$ cat src/rtl/serdes_pkg.sv
// Shared types and helpers for the serdes serializer/deserializer path.
package serdes_pkg;

    typedef enum logic {
        IDLE = 1'b0,
        SEND = 1'b1
    } state_t;

    // A one-word frame still needs a legal, non-zero vector width.
    function automatic int count_width(input int n_samples);
        return (n_samples > 1) ? $clog2(n_samples) : 1;
    endfunction

endpackage

$ cat src/rtl/serdes_serializer_control.sv
// Handshake FSM and word index for the serializer.
// Accepts a frame in IDLE and walks the word index in SEND.
module serdes_serializer_control
    import serdes_pkg::*;
#(
    parameter int N_SAMPLES = 8,
    parameter int COUNT_W   = count_width(N_SAMPLES)
) (
    input  logic               clk,
    input  logic               reset,
    input  logic               recv_val,
    input  logic               send_rdy,
    output logic               recv_rdy,
    output logic               send_val,
    output logic               load,
    output logic [COUNT_W-1:0] count
);

    localparam logic [COUNT_W-1:0] LAST = COUNT_W'(N_SAMPLES - 1);

    state_t state;

    // recv_rdy is itself a flop, so load reaches only the buffer enable.
    assign load = recv_val && recv_rdy;

    // NOTE: sequential state uses non-blocking assignments so every flop
    // samples pre-edge values regardless of statement order.
    always_ff @(posedge clk or negedge reset) begin
        if (!reset) begin
            state    <= IDLE;
            count    <= '0;
            recv_rdy <= 1'b1;
            send_val <= 1'b0;
        end else begin
            case (state)
                IDLE: begin
                    if (recv_val) begin
                        state    <= SEND;
                        count    <= '0;
                        recv_rdy <= 1'b0;
                        send_val <= 1'b1;
                    end
                end
                SEND: begin
                    if (send_rdy) begin
                        if (count == LAST) begin
                            state    <= IDLE;
                            count    <= '0;
                            recv_rdy <= 1'b1;
                            send_val <= 1'b0;
                        end else begin
                            count <= count + 1'b1;
                        end
                    end
                end
                default: begin
                    state    <= IDLE;
                    count    <= '0;
                    recv_rdy <= 1'b1;
                    send_val <= 1'b0;
                end
            endcase
        end
    end

endmodule

$ cat src/rtl/serdes_serializer.sv
// Parallel-to-serial converter: captures one frame of N_SAMPLES words and
// emits them index 0 first over a val/rdy stream.
module serdes_serializer
    import serdes_pkg::*;
#(
    parameter int N_SAMPLES = 8,
    parameter int BIT_WIDTH = 32
) (
    input  logic                 clk,
    input  logic                 reset,
    input  logic                 recv_val,
    output logic                 recv_rdy,
    input  logic [BIT_WIDTH-1:0] recv_msg [N_SAMPLES],
    output logic                 send_val,
    input  logic                 send_rdy,
    output logic [BIT_WIDTH-1:0] send_msg
);

    localparam int COUNT_W = count_width(N_SAMPLES);

    generate
        if (N_SAMPLES == 1) begin : g_bypass
            // A single-word frame needs no storage; the handshake passes straight through.
            assign recv_rdy = send_rdy;
            assign send_val = recv_val;
            assign send_msg = recv_msg[0];

            logic unused_clk_reset;
            assign unused_clk_reset = clk ^ reset;
        end else begin : g_serial
            logic                 load;
            logic [COUNT_W-1:0]   count;
            logic [BIT_WIDTH-1:0] buffer [N_SAMPLES];

            serdes_serializer_control #(
                .N_SAMPLES (N_SAMPLES),
                .COUNT_W   (COUNT_W)
            ) u_ctrl (
                .clk      (clk),
                .reset    (reset),
                .recv_val (recv_val),
                .send_rdy (send_rdy),
                .recv_rdy (recv_rdy),
                .send_val (send_val),
                .load     (load),
                .count    (count)
            );

            // NOTE: the frame buffer is a small register array, not a RAM,
            // so it takes the async clear and send_msg reads 0 during reset.
            always_ff @(posedge clk or negedge reset) begin
                if (!reset) begin
                    for (int i = 0; i < N_SAMPLES; i++) buffer[i] <= '0;
                end else if (load) begin
                    for (int i = 0; i < N_SAMPLES; i++) buffer[i] <= recv_msg[i];
                end
            end

            // count rests at 0 in IDLE, so idle output is buffer[0].
            assign send_msg = buffer[count];
        end
    endgenerate

endmodule

$ cat config.mk
export PLATFORM = asap7
export DESIGN_NAME = serdes_serializer
export DESIGN_NICKNAME = d
export VERILOG_FILES = /design/src/rtl/serdes_pkg.sv /design/src/rtl/serdes_serializer_control.sv /design/src/rtl/serdes_serializer.sv
export SDC_FILE = /design/constraint.sdc
export NUM_CORES = 1
export LEC_CHECK = 0
export ABC_AREA = 1
export BUFFER_PORTS_ARGS = -buffer_cell BUFx2_ASAP7_75t_R
export CAP_MARGIN = 5
export CORE_ASPECT_RATIO = 1.75
export CORE_UTILIZATION = 62
export CORNER = TC
export CTS_CLUSTER_SIZE = 16
export DETAILED_ROUTE_END_ITERATION = 10
export MAX_ROUTING_LAYER = M5
export PLACE_DENSITY = 0.88
export RECOVER_POWER = 100
export SYNTH_ARGS = -nofsm -noshare
export SYNTH_HDL_FRONTEND = slang
export SYNTH_SLANG_ARGS = --single-unit
export TNS_END_PERCENT = 100
$ cat constraint.sdc
# times in ps, capacitances in fF
create_clock -name clk -period 397 [get_ports clk]
set_input_delay 79.4 -clock clk [delete_from_list [all_inputs] [get_ports clk]]
set_output_delay 79.4 -clock clk [all_outputs]
set_load 1 [all_outputs]
* Word level (Yosys, flattened, before mapping)
Cells that the tools add are included.
Storage, ports and cells: bits in registers 262, word-level logic and storage cells 42
Operators by class: bitwise logic cells 2, equality and inequality tests 4, mux-type cells 19, $add $sub $neg 1, order comparisons 1, reductions and logical operators 3
Operators by type and width (number):
- $bmux 32 s3 | 1
- $mux 32 | 2
- $mux 1 | 9
- $mux 3 | 3
- $ne 2x2->1 const B | 3
- $pmux 1 s2 | 3
- $pmux 3 s2 | 1
- $ge 4x4->1 const B | 1
- $not 3->4 | 1
- $add 3x1->3 const B | 1
- $eq 3x3->1 const B | 1
- $reduce_and 3->1 | 1
- $reduce_and 2->1 | 1
- $logic_and 1x1->1 | 1
- $not 1->1 | 1

* Logic depth before layout (Yosys ltp)
Gate-level depths: netlist of the first run.
depth after elaboration 4, gate-level depth with buffers 7

* Hierarchy
From an unflattened synthesis of the first run, not the netlist that was laid out.
Unflattened totals: cells, all modules 1521, area total of the unflattened synthesis 213.626 um^2
By module, submodules not included:
- serdes_serializer | area an instance 208.684 um^2, cells an instance 1486, times used 1, sequential area each 97.044 um^2
- serdes_serializer_control | area an instance 4.943 um^2, cells an instance 35, times used 1, sequential area each 2.274 um^2

* Worst setup path before layout of the first run
OpenSTA, ideal clock, no wires.
path kind register -> output, start register g_serial.u_ctrl.count[0], end output send_msg[19], buffers on the path 3, stages on the path, launching flop included 8, slack 124.1 ps, required time 317.6 ps, data arrival time 193.5 ps, cell sequence DFFASRHQNx1 BUFx3 BUFx6f BUFx6f NAND2x1 AOI21x1 OAI21x1 NAND2x1
On the way: longest elaborated chain between the ends 4
Ends and longest elaborated chain:
- start, declared | line serdes_serializer_control.sv:16 | output logic [COUNT_W-1:0] count
- start signal, assigned | line serdes_serializer_control.sv:52 | count <= count + 1'b1;
- $not 3->4 (implied by the code) | line serdes_serializer.sv:60 | assign send_msg = buffer[count];
- $bmux 32 s3 | line serdes_serializer.sv:60
- $mux 32 (implied by the code) (2 in series) | line serdes_serializer.sv:60
- end, declared | line serdes_serializer.sv:16 | output logic [BIT_WIDTH-1:0] send_msg
Every way passes these cells. The select of a mux whose other input is x is not followed.

* Worst setup path after layout of the first run
start register g_serial.u_ctrl.recv_rdy, end register g_serial.buffer[206] (netlist bit)
On the way: longest elaborated chain between the ends 1
Ends and longest elaborated chain:
- start, declared | line serdes_serializer_control.sv:13 | output logic recv_rdy,
- start signal, assigned | line serdes_serializer_control.sv:32 | recv_rdy <= 1'b1;
- start signal, assigned | line serdes_serializer_control.sv:40 | recv_rdy <= 1'b0;
- start signal, assigned | line serdes_serializer_control.sv:49 | recv_rdy <= 1'b1;
- $logic_and 1x1->1 | line serdes_serializer_control.sv:24 | assign load = recv_val && recv_rdy;
- end, declared | line serdes_serializer.sv:33 | logic [BIT_WIDTH-1:0] buffer [N_SAMPLES];
Every way passes these cells. A chain may end at the register's enable or synchronous reset.

==> results of run 1 <==
[cells by family (layout without fill, tap and decap cells)]
group / count (synthesis) / in the layout
other: 1 / 262
DFF: 262 / 262
xor gates and xnor gates: 1 / 1
and+or+nand+nor: 554 / 554
buffers and inverters: 292 / 534
AOI/OAI and AO/OA: 454 / 454
[area by class of cell]
| cell class | instances | area [µm²] |
|---|---|---|
| timing repair inverter | 1 | 0.117 |
| sequential | 262 | 99.3 |
| tie | 262 | 11.5 |
| clock buffer | 21 | 6.30 |
| clock inverter | 1 | 0.146 |
| multi-input combinational | 1009 | 96.3 |
| inverter | 169 | 7.84 |
| fill | 1724 | 82.3 |
| tap | 180 | 5.25 |
| timing repair buffer | 342 | 30.9 |
[synth_stat cells]
cell,count,area share
AND2x2,1,0.00041
BUFx2,61,0.021
DFFASRHQNx1,262,0.47
BUFx6f,11,0.0075
NAND2x1,289,0.12
TIEHIx1,1,0.00020
AND3x1,160,0.066
BUFx4,1,0.00048
NOR3x1,1,0.00075
OR2x2,96,0.039
BUFx4f,13,0.0071
BUFx3,36,0.015
XOR2x1,1,0.00082
OA21x2,97,0.046
NOR2x1,5,0.0020
OAI21x1,64,0.035
BUFx5,1,0.00055
NAND2x2,1,0.00068
AO22x1,1,0.00061
INVx3,1,0.00034
INVx1,165,0.034
AO21x1,162,0.066
AND3x2,1,0.00048
INVx5,1,0.00048
AOI21x1,130,0.071
INVx2,2,0.00055
[per-layer routing]
| metal | part of all wire | vias to the layer above | wire length (µm) |
|---|---|---|---|
| M7 | 0 | - | 0 |
| M6 | 0 | 0 | 0 |
| M5 | 0.036 | 0 | 192 |
| M4 | 0.14 | 148 | 739 |
| M3 | 0.49 | 1407 | 2600 |
| M2 | 0.33 | 8683 | 1730 |
| M1 | - | 5757 | - |
[power breakdown]
part / switching, mW / internal, mW / leakage (nW) / total (mW)
clock network: 0.281 / 0.337 / 10.1 / 0.618
registers: 0.172 / 1.31 / 46.3 / 1.48
logic: 1.33 / 1.10 / 119 / 2.43
[placed cells by master, fill, tap and decap left out, drive strengths merged]
| cell type | synthesis | layout |
|---|---|---|
| INV | 169 | 170 |
| DFFASRHQN | 262 | 262 |
| NAND2 | 290 | 290 |
| AO22 | 1 | 1 |
| NOR3 | 1 | 1 |
| AND2 | 1 | 1 |
| AND3 | 161 | 161 |
| TIEHI | 1 | 262 |
| BUF | 123 | 363 |
| OR2 | 96 | 96 |
| OAI21 | 64 | 64 |
| CKINVDC | 0 | 1 |
| AO21 | 162 | 162 |
| OA21 | 97 | 97 |
| AOI21 | 130 | 130 |
| XOR2 | 1 | 1 |
| NOR2 | 5 | 5 |
[critical path: stages, from the launching register on]
cell	delay, ps
DFFASRHQNx1	61
INVx2	72
NAND2x2	28
BUFx8	79
NAND2x1	49
OA21x2	29
[flip-flops by register name, indices dropped and copies added, names as in the netlist]
register                  cells
g_serial.u_ctrl.state         1
g_serial.u_ctrl.count         3
g_serial.u_ctrl.recv_rdy      1
g_serial.u_ctrl.send_val      1
g_serial.buffer             256
[metrics by stage]
step                      setup WS (ps)   util
after floorplan                     124      -
after CTS                         -11.7  0.756
after global routing              -27.6  0.758
after detailed placement           47.6  0.719
final                             -48.2  0.758
after global placement             51.3  0.719
[worst max-delay path by stage]
stage	startpoint	end	slack, ps	cells past startpoint
after floorplan	g_serial.u_ctrl.count[0]	send_msg[19]	124	7
after detailed placement	g_serial.u_ctrl.count[0]	send_msg[16]	48	6
final	g_serial.u_ctrl.recv_rdy	g_serial.buffer[206]	-48	5
after global placement	g_serial.u_ctrl.count[0]	send_msg[17]	51	6
after CTS	g_serial.u_ctrl.count[0]	send_msg[19]	-12	8
after global routing	g_serial.u_ctrl.count[0]	send_msg[19]	-28	8
[timing repair]
item / 4_1_cts / 5_1_grt
pin swaps: 26 / 39
gates resized for setup: 78 / 32
endpoints found under the setup margin: 32 / 32
hold buffers: 0 / 1
endpoints found under the hold margin: 0 / 5
cloned: 15 / 7
setup buffers: 5 / 0
==> metrics.txt, run 1 <==
die height=26.5 µm; adder-cell share of the synthesized area=0; Avg Vias per Cell=roughly 7.1; die width=16.0 µm; ratio of final minimum period to clock period=1.12; CP Launch Type=flip-flop; TritonCTS clock tree=built; Layout Cells excl Fill=between 2000 and 2500; Avg Cell Area, Syn=0.136 µm²; outcome=complete, but fails checks; actual slew at the worst max-slew pin=468 ps; post-synthesis cell type count=26; CORE AREA=approximately 340 µm²; failing checks=max-slew violations, negative setup slack; clock skew=about 5.8 ps; clk sinks=262; reg2reg end=g_serial.buffer[206]; RSZ-0062 raised after global routing=true; Nets=roughly 2300; GR peak layer=M2; xor/xnor cell area share of the yosys netlist=0.000820; Post-Route Setup TNS=-1695 ps; first-pass GRT wire length=8030 µm; GP Congestion=0.633; die area=425 µm²; global-route usage over all layers=0.190; mapped cell area=213 µm²; Pwr Total=4.53 mW; main combinational cell family by area after synthesis=simple AND/OR/NAND/NOR gates; Worst R2R Path Depth=5; Antenna Nets Post-Route=0; via count=16000; Pre-antenna DRT Iters=4; Worst Hold Path EP=g_serial.buffer[201]; Initial Util=0.628; GR Util M4=0.0312; Area after DPL=244 µm²; DRC=0; Crit Path Class=reg -> reg; Clk Latency, worst-skew pair=87 ps; hpwl dp=around 3500 µm; RR Startpoint=g_serial.u_ctrl.recv_rdy; IO Pins=roughly 290; FMAX=around 2.2 GHz; share of cells above drive strength 1=0.279; Finished Cell Area=258 µm²; Max Root-Sink Buffers=3; overflow left after global routing=0; Seq cells post-synth=262; Worst EP required=around 460 ps; Global Route M2 Usage=0.352; Hold Fails Final Rpt=0; count of warnings emitted by yosys=1; IO buf count=293; final max-slew violation count=about 250; proportion of synthesized chip area in sequential cells=0.465; Avg WL per Cell=2.34 µm; post-layout minimum cycle time=445 ps; Syn-to-layout area delta=20.7%; # diodes=0; Hold Path Class=in -> reg; post-placement cell count=2198; Hold Crit Start=recv_msg[201]; Root Driver=BUFx8; H-tree depth=1; worst vdd ir=~5.6 mV; largest net degree at the start of global routing=between 150 and 200; Cells on Worst Hold Path=2; PnR worst setup slack=-48.2 ps; CP max FO=~190; crit end category=flip-flop; Static Leak=176 nW; FP Rows=90; FF-to-FF setup slack=-48 ps; # Max-Cap Violations=0; clock transition at the registers of the reported paths=16 ps; Mapped Cells=1564; Max-slew headroom=-0.464; Simple-Gate Fraction of Synth Area=0.228; Setup-failing EPs final=roughly 130; DRT iter0 DRCs=484; Compound-Gate Fraction of Synth Area=0.219; TritonCTS buffer count=20; M3 Use GR=0.297; final wirelength=5270 µm; CP arrival=511 ps; pwr dens=17600 nW/µm²; Hold Slack=about 11 ps; vias in the first global route=~15000
Note: power is estimated with default switching activity, not from simulation.
==> inputs of run 2 (changes only) <==
--- a/config.mk
+++ b/config.mk
@@ -18,5 +18,7 @@
 export RECOVER_POWER = 100
 export SYNTH_ARGS = -nofsm -noshare
 export SYNTH_HDL_FRONTEND = slang
+export SYNTH_HIERARCHICAL = 1
+export SYNTH_MINIMUM_KEEP_SIZE = 0
 export SYNTH_SLANG_ARGS = --single-unit
 export TNS_END_PERCENT = 100
==> run 2 against run 1 <==
  * The run still ends with max-slew violations, negative setup slack unresolved
  * Die area about the same
  * Power up 1.2%
  * Non-clock buffer count up 11
  * Worst setup slack better by 37 ps
  * Synthesized cell count down 2.7%
  * Sequential cell count unchanged
  * Critical path depth up 3
  * First-iteration DRC count down 32%
  * Hold slack worse by 2.3 ps
  * Combinational power up 2%
  * Critical endpoint is now send_msg[15]
==> metrics.txt, run 2 <==
outcome=complete, but fails checks; failing checks=max-slew violations, negative setup slack; proportion of synthesized chip area in sequential cells=0.465 (about the same); Finished Cell Area=257 µm² (-0.10%); vias in the first global route=14200 (-3.4%); routed length on M3=2380 µm (-8.5%); ratio of final minimum period to clock period=1.03 (-0.0934); Avg Vias per Cell=6.82 (-4.2%); Synth area leaders=DFFASRHQNx1 (46%), NOR2x1 (13%), AO21x1 (10%); TritonCTS buffer count=20 (unchanged); H-tree depth=1 (unchanged); # diodes=0 (unchanged); Pre-antenna DRT Iters=4 (unchanged); die width=16.0 µm (about the same); IO buf count=293 (unchanged); Max-slew headroom=-0.0522 (+0.412); die area=426 µm² (about the same); GP Congestion=0.643 (+1.6%); Area after DPL=245 µm² (+0.16%); FP Rows=90 (unchanged); FMAX=2.45 GHz (+9.1%); max reg flops=256 (unchanged); # Max-Cap Violations=0 (unchanged); Antenna Nets Post-Route=0 (unchanged); PnR worst setup slack=-11.1 ps (+37.1 ps); most common cell in the netlist=NOR2x1; RSZ-0062 raised after global routing=true; Max Root-Sink Buffers=3 (unchanged); crit end category=output port; first-pass GRT wire length=7710 µm (-4.0%); Setup-failing EPs final=31 (-77%); largest registers=g_serial.buffer (256), g_serial.u_ctrl/count (3); Hold Fails Final Rpt=0 (unchanged); clock transition at the registers of the reported paths=15 ps (-2 ps); DRT iter0 DRCs=327 (-32%); Layout Cells excl Fill=2233 (-0.62%); Syn-to-layout area delta=20.5%; final max-slew violation count=73 (-70%); Avg Cell Area, Syn=0.140 µm² (+2.9%); Avg WL per Cell=2.21 µm (-5.9%); final wirelength=4930 µm (-6.4%); Initial Util=0.629 (about the same); CP Launch Type=flip-flop; mapped cell area=214 µm² (about the same); Worst EP required=318 ps (-145 ps); actual slew at the worst max-slew pin=337 ps (-132 ps); clock skew=8.01 ps (+2.24 ps); Crit Path Class=reg -> out; ys flop type=DFFASRHQNx1; TritonCTS clock tree=built; post-layout minimum cycle time=408 ps (-37.1 ps); global-route usage over all layers=0.183 (-0.00662); die height=26.6 µm (about the same); CP arrival=329 ps (-182 ps); post-synthesis cell type count=25 (-3.8%); CORE AREA=340 µm² (unchanged); post-placement cell count=2181 (-0.77%); CP max FO=15 (-92%); Root Driver=BUFx8; count of warnings emitted by yosys=33 (+32); hpwl dp=3310 µm (-4.4%); clk sinks=262 (unchanged); Static Leak=167 nW (-4.8%); via count=15200 (-4.8%); Hold Slack=8.27 ps (-2.31 ps); commonest non-fill, non-tap cells in the layout=NOR2x1 (322), BUFx2 (293), DFFASRHQNx1 (262), TIEHIx1 (262), AO21x1 (256); Clk Latency, worst-skew pair=88 ps (about the same); Largest Register=g_serial.buffer; Nets=2313 (-0.60%); Worst R2R Path Depth=5 (unchanged); worst vdd ir=6.09 mV (+8.0%); FFs w/ async S/R, synth=1.00 (unchanged); Cells on Worst Hold Path=2 (unchanged); Mapped Cells=1521 (-2.7%); overflow left after global routing=0 (unchanged); Yosys top cell by area=DFFASRHQNx1; share of cells above drive strength 1=0.268 (-0.0103); DRC=0 (unchanged); Seq cells post-synth=262 (unchanged); Hold Path Class=in -> reg; commonest non-fill, non-tap cell in the layout=NOR2x1; share of the synthesized area in the top cell type=0.465 (about the same); largest net degree at the start of global routing=96 (-49%); IO Pins=294 (unchanged); M2 wire length=1660 µm (-4.2%); WL M4=679 µm (-8.1%); Synth top cells by count=NOR2x1 (322), DFFASRHQNx1 (262), AO21x1 (256), INVx1 (133), OAI21x1 (131); pwr dens=17800 nW/µm² (+1.3%)
==> run 2: repair_timing <==
item | in CTS | in global routing
endpoints found under the setup margin | 32 | 32
hold endpoints to repair | 2 | 0
pin swaps | 26 | 25
hold buffers | 1 | 0
gates resized for setup | 61 | 27
cloned | 20 | 2
setup buffers | 5 | 2
==> run 2: stage by stage <==
step                      utilization  TNS, ps  power (mW)  setup slack [ps]
after floorplan                     -        0        3.47              95.2
after global placement          0.720        0        3.67              29.7
after detailed placement        0.720        0        3.71              26.4
after CTS                       0.757     -108        4.53             -6.10
after global routing            0.757     -464        4.74             -17.2
final                           0.757     -147        4.59             -11.1
==> run 2: final cells by class <==
class / count / area (µm²)
repair inverters: 4 / 0.452
fillers: 1705 / 82.5
inverters: 138 / 6.33
well taps: 180 / 5.25
flip-flops and latches: 262 / 99.3
clock buffers: 21 / 6.30
tie cells: 262 / 11.5
multi-input cells: 1012 / 96.4
clock inverters: 1 / 0.146
repair buffers: 353 / 31.7
==> run 2: worst paths after layout <==
path / start / end / slack [ps]
hold / removal: recv_msg[129] / g_serial.buffer[129] / 8
hold reg to reg: g_serial.u_ctrl/recv_rdy / g_serial.u_ctrl/recv_rdy / 67
setup reg to reg: g_serial.u_ctrl/recv_rdy / g_serial.buffer[204] / 7
min in group asynchronous: reset / g_serial.buffer[193] / 64
setup / recovery: g_serial.u_ctrl/count[0] / send_msg[15] / -11
max in group asynchronous: reset / g_serial.buffer[19] / 102
==> run 2: where the power goes <==
part           internal [mW]  switching (mW)  leakage [nW]
combinational           1.14            1.33           112
sequential              1.24           0.256          45.0
clock                  0.337           0.279          10.1
total                   2.72            1.87           167
==> run 2: kinds of logic after synthesis <==
kind of cell / Yosys count / synth area share
flip-flops: 262 / 0.465
AND/OR/NAND/NOR: 556 / 0.237
buffers and inverters: 245 / 0.0832
other: 2 / 0.000410
XOR/XNOR: 2 / 0.00150
AO/OA/AOI/OAI: 454 / 0.213
==> run 2: critical path: stages, from the launching register on <==
cell and delay (ps):
DFFASRHQNx1 59, BUFx6f 29, INVx8 16, BUFx16f 25
OR2x2 27, AOI21x1 14, OAI21x1 17, NAND2x2 22
BUFx3 21
==> run 2: per-layer routing <==
metal,track usage,vias to the layer above,share of wire
M7,-,-,0
M6,-,0,0
M5,0.0371,0,0.042
M4,0.0314,173,0.14
M3,0.280,1298,0.48
M2,0.343,8179,0.34
M1,-,5572,-
==> inputs of run 3 (changes only) <==
--- a/config.mk
+++ b/config.mk
@@ -14,7 +14,7 @@
 export CTS_CLUSTER_SIZE = 16
 export DETAILED_ROUTE_END_ITERATION = 10
 export MAX_ROUTING_LAYER = M5
-export PLACE_DENSITY = 0.88
+export PLACE_DENSITY = 0.95
 export RECOVER_POWER = 100
 export SYNTH_ARGS = -nofsm -noshare
 export SYNTH_HDL_FRONTEND = slang
==> run 3 against run 2 <==
  * The run still ends with max-slew violations, negative setup slack unresolved
  * Sequential power about the same
  * Core utilization increased by 0.36 points
  * First-iteration DRC count is 29% higher
  * Clock skew is 2.5 ps higher
  * Non-clock buffer count increased by 9
  * Combinational power is essentially flat
  * Sequential share of layout area down 0.18 points
  * Hold slack better by 0.58 ps
  * Power up 0.80%
  * Via count rose by 0.66%
  * Global-route usage is 0.060 points higher
  * Register-to-register slack got worse by 18 ps
==> metrics.txt, run 3 (synthesis results as in run 2) <==
outcome=complete, but fails checks; failing checks=max-slew violations, negative setup slack; Worst EP required=318 ps (about the same); DRC=0 (unchanged); Area after DPL=245 µm² (+0.14%); Hold Crit Start=recv_msg[151]; PnR worst setup slack=-23.9 ps (-12.8 ps); Pre-antenna DRT Iters=6 (+2); final max-slew violation count=205 (+180%); commonest non-fill, non-tap cells in the layout=NOR2x1 (320), BUFx2 (286), DFFASRHQNx1 (262), TIEHIx1 (262), AO21x1 (256); post-placement cell count=2185 (+0.18%); IO Pins=294 (unchanged); Hold Slack=8.85 ps (+0.580 ps); WL M4=678 µm (-0.15%); DRT iter0 DRCs=422 (+29%); die height=26.6 µm (unchanged); routed length on M3=2490 µm (+4.8%); CP arrival=342 ps (+13 ps); via count=15300 (+0.66%); FMAX=2.38 GHz (-3.0%); RR Startpoint=g_serial.u_ctrl/recv_rdy; # diodes=0 (unchanged); clk sinks=262 (unchanged); Finished Cell Area=259 µm² (+0.48%); overflow left after global routing=0 (unchanged); largest registers=g_serial.buffer (256), g_serial.u_ctrl/count (3); TritonCTS clock tree=built; CP max FO=7 (-8); Hold Path Class=in -> reg; Crit Path Class=reg -> out; Clk Latency, worst-skew pair=90 ps (+2 ps); final wirelength=4950 µm (+0.53%); max reg flops=256 (unchanged); Hold Buf Count CTS=0 (-1); Max-slew headroom=-0.207 (-0.155); worst vdd ir=5.33 mV (-13%); Avg Vias per Cell=6.83 (+0.25%); clock transition at the registers of the reported paths=16 ps (+2 ps); TritonCTS buffer count=20 (unchanged); Worst Hold Path EP=g_serial.buffer[151]; Setup-failing EPs final=48 (+55%); die area=426 µm² (unchanged); CP Launch Type=flip-flop; M2 wire length=1550 µm (-6.7%); hpwl dp=3430 µm (+3.5%); share of cells above drive strength 1=0.273 (+0.00465); filler instances=1490 (-13%); H-tree depth=1 (unchanged); RSZ-0062 raised after global routing=true; pwr dens=17900 nW/µm² (+0.33%); vias in the first global route=14600 (+2.5%); Max Root-Sink Buffers=3 (unchanged); CORE AREA=340 µm² (unchanged); Avg WL per Cell=2.21 µm (+0.12%); FF-to-FF setup slack=-11 ps (-18 ps); Antenna Nets Post-Route=0 (unchanged); die width=16.0 µm (unchanged); Syn-to-layout area delta=21.0%; FP Rows=90 (unchanged); global-route usage over all layers=0.184 (+0.000597); Cells on Worst Hold Path=2 (unchanged); reg2reg end=g_serial.buffer[178]; # Max-Cap Violations=0 (unchanged); Root Driver=BUFx8; post-layout minimum cycle time=421 ps (+12.8 ps); Initial Util=0.629 (unchanged); Layout Cells excl Fill=2242 (+0.40%); clock skew=10.5 ps (+2.46 ps); actual slew at the worst max-slew pin=386 ps (+49.5 ps); first-pass GRT wire length=7760 µm (+0.65%); Largest Register=g_serial.buffer; crit end category=output port; Worst R2R Path Depth=5 (unchanged); commonest non-fill, non-tap cell in the layout=NOR2x1; Hold Fails Final Rpt=0 (unchanged); Static Leak=169 nW (+0.83%); GP Congestion=0.665 (+3.4%); ratio of final minimum period to clock period=1.06 (+0.0323); IO buf count=293 (unchanged); Nets=2322 (+0.39%); largest net degree at the start of global routing=77 (-20%)
[run 3: cell count changes in the layout (fill, tap and decap cells not counted), sizes merged]
cell  change
BUF       +9
[run 3: how the worst max path moves through the flow]
stage,to,cells after the start,startpoint
after floorplan,send_msg[10],8,g_serial.u_ctrl/count[0]
after global placement,send_msg[9],8,g_serial.u_ctrl/count[1]
after detailed placement,send_msg[9],8,g_serial.u_ctrl/count[1]
after CTS,send_msg[29],9,g_serial.u_ctrl/count[0]
after global routing,send_msg[24],9,g_serial.u_ctrl/count[0]
final,send_msg[25],9,g_serial.u_ctrl/count[0]
[run 3: timing repair]
item,CTS,global route
setup endpoints to repair,32,32
setup buffers,16,0
gates resized for setup,105,7
pin swaps,47,22
gates cloned,19,0
[run 3: critical path: stages, from the launching register on]
cell,delay [ps]
DFFASRHQNx1,72
BUFx6f,29
INVx8,13
BUFx12f,23
BUFx6f,23
NAND2x1,15
AOI21x1,16
OAI21x1,15
NAND2x2,16
BUFx2,20
[run 3: routing by layer]
| metal | vias to the layer above | share of wire | track usage |
|---|---|---|---|
| M1 | 5590 | - | - |
| M2 | 8248 | 0.31 | 0.326 |
| M3 | 1307 | 0.50 | 0.293 |
| M4 | 177 | 0.14 | 0.0309 |
| M5 | 0 | 0.046 | 0.0408 |
| M6 | 0 | 0 | - |
| M7 | - | 0 | - |
[run 3: metrics by stage]
| step | TNS, ps | total power [mW] | util | setup slack [ps] |
|---|---|---|---|---|
| 2_1_floorplan | 0 | 3.47 | - | 95.2 |
| 4_1_cts | -453 | 4.60 | 0.763 | -18.6 |
| 3_5_place_dp | 0 | 3.73 | 0.721 | 36.3 |
| 5_1_grt | -907 | 4.77 | 0.761 | -32.4 |
| 6_report | -587 | 4.62 | 0.761 | -23.9 |
| 3_3_place_gp | 0 | 3.69 | 0.721 | 38.0 |
[run 3: cell type report]
class                           instances  area, µm²  area share
Sequential cell                       262       99.3       0.384
Multi-Input combinational cell       1012       96.7       0.374
Timing Repair Buffer                  362       32.7       0.126
Tie cell                              262       11.5      0.0443
Inverter                              138       6.31      0.0244
Clock buffer                           21       6.30      0.0244
Tap cell                              180       5.25      0.0203
Timing Repair inverter                  4      0.379     0.00147
Clock inverter                          1      0.146    0.000564
[run 3: power breakdown]
group	internal (mW)	leakage (nW)	switching [mW]
Combinational	1.17	114	1.34
Sequential	1.24	45.0	0.261
Clock	0.337	10.1	0.276
Total	2.75	169	1.88
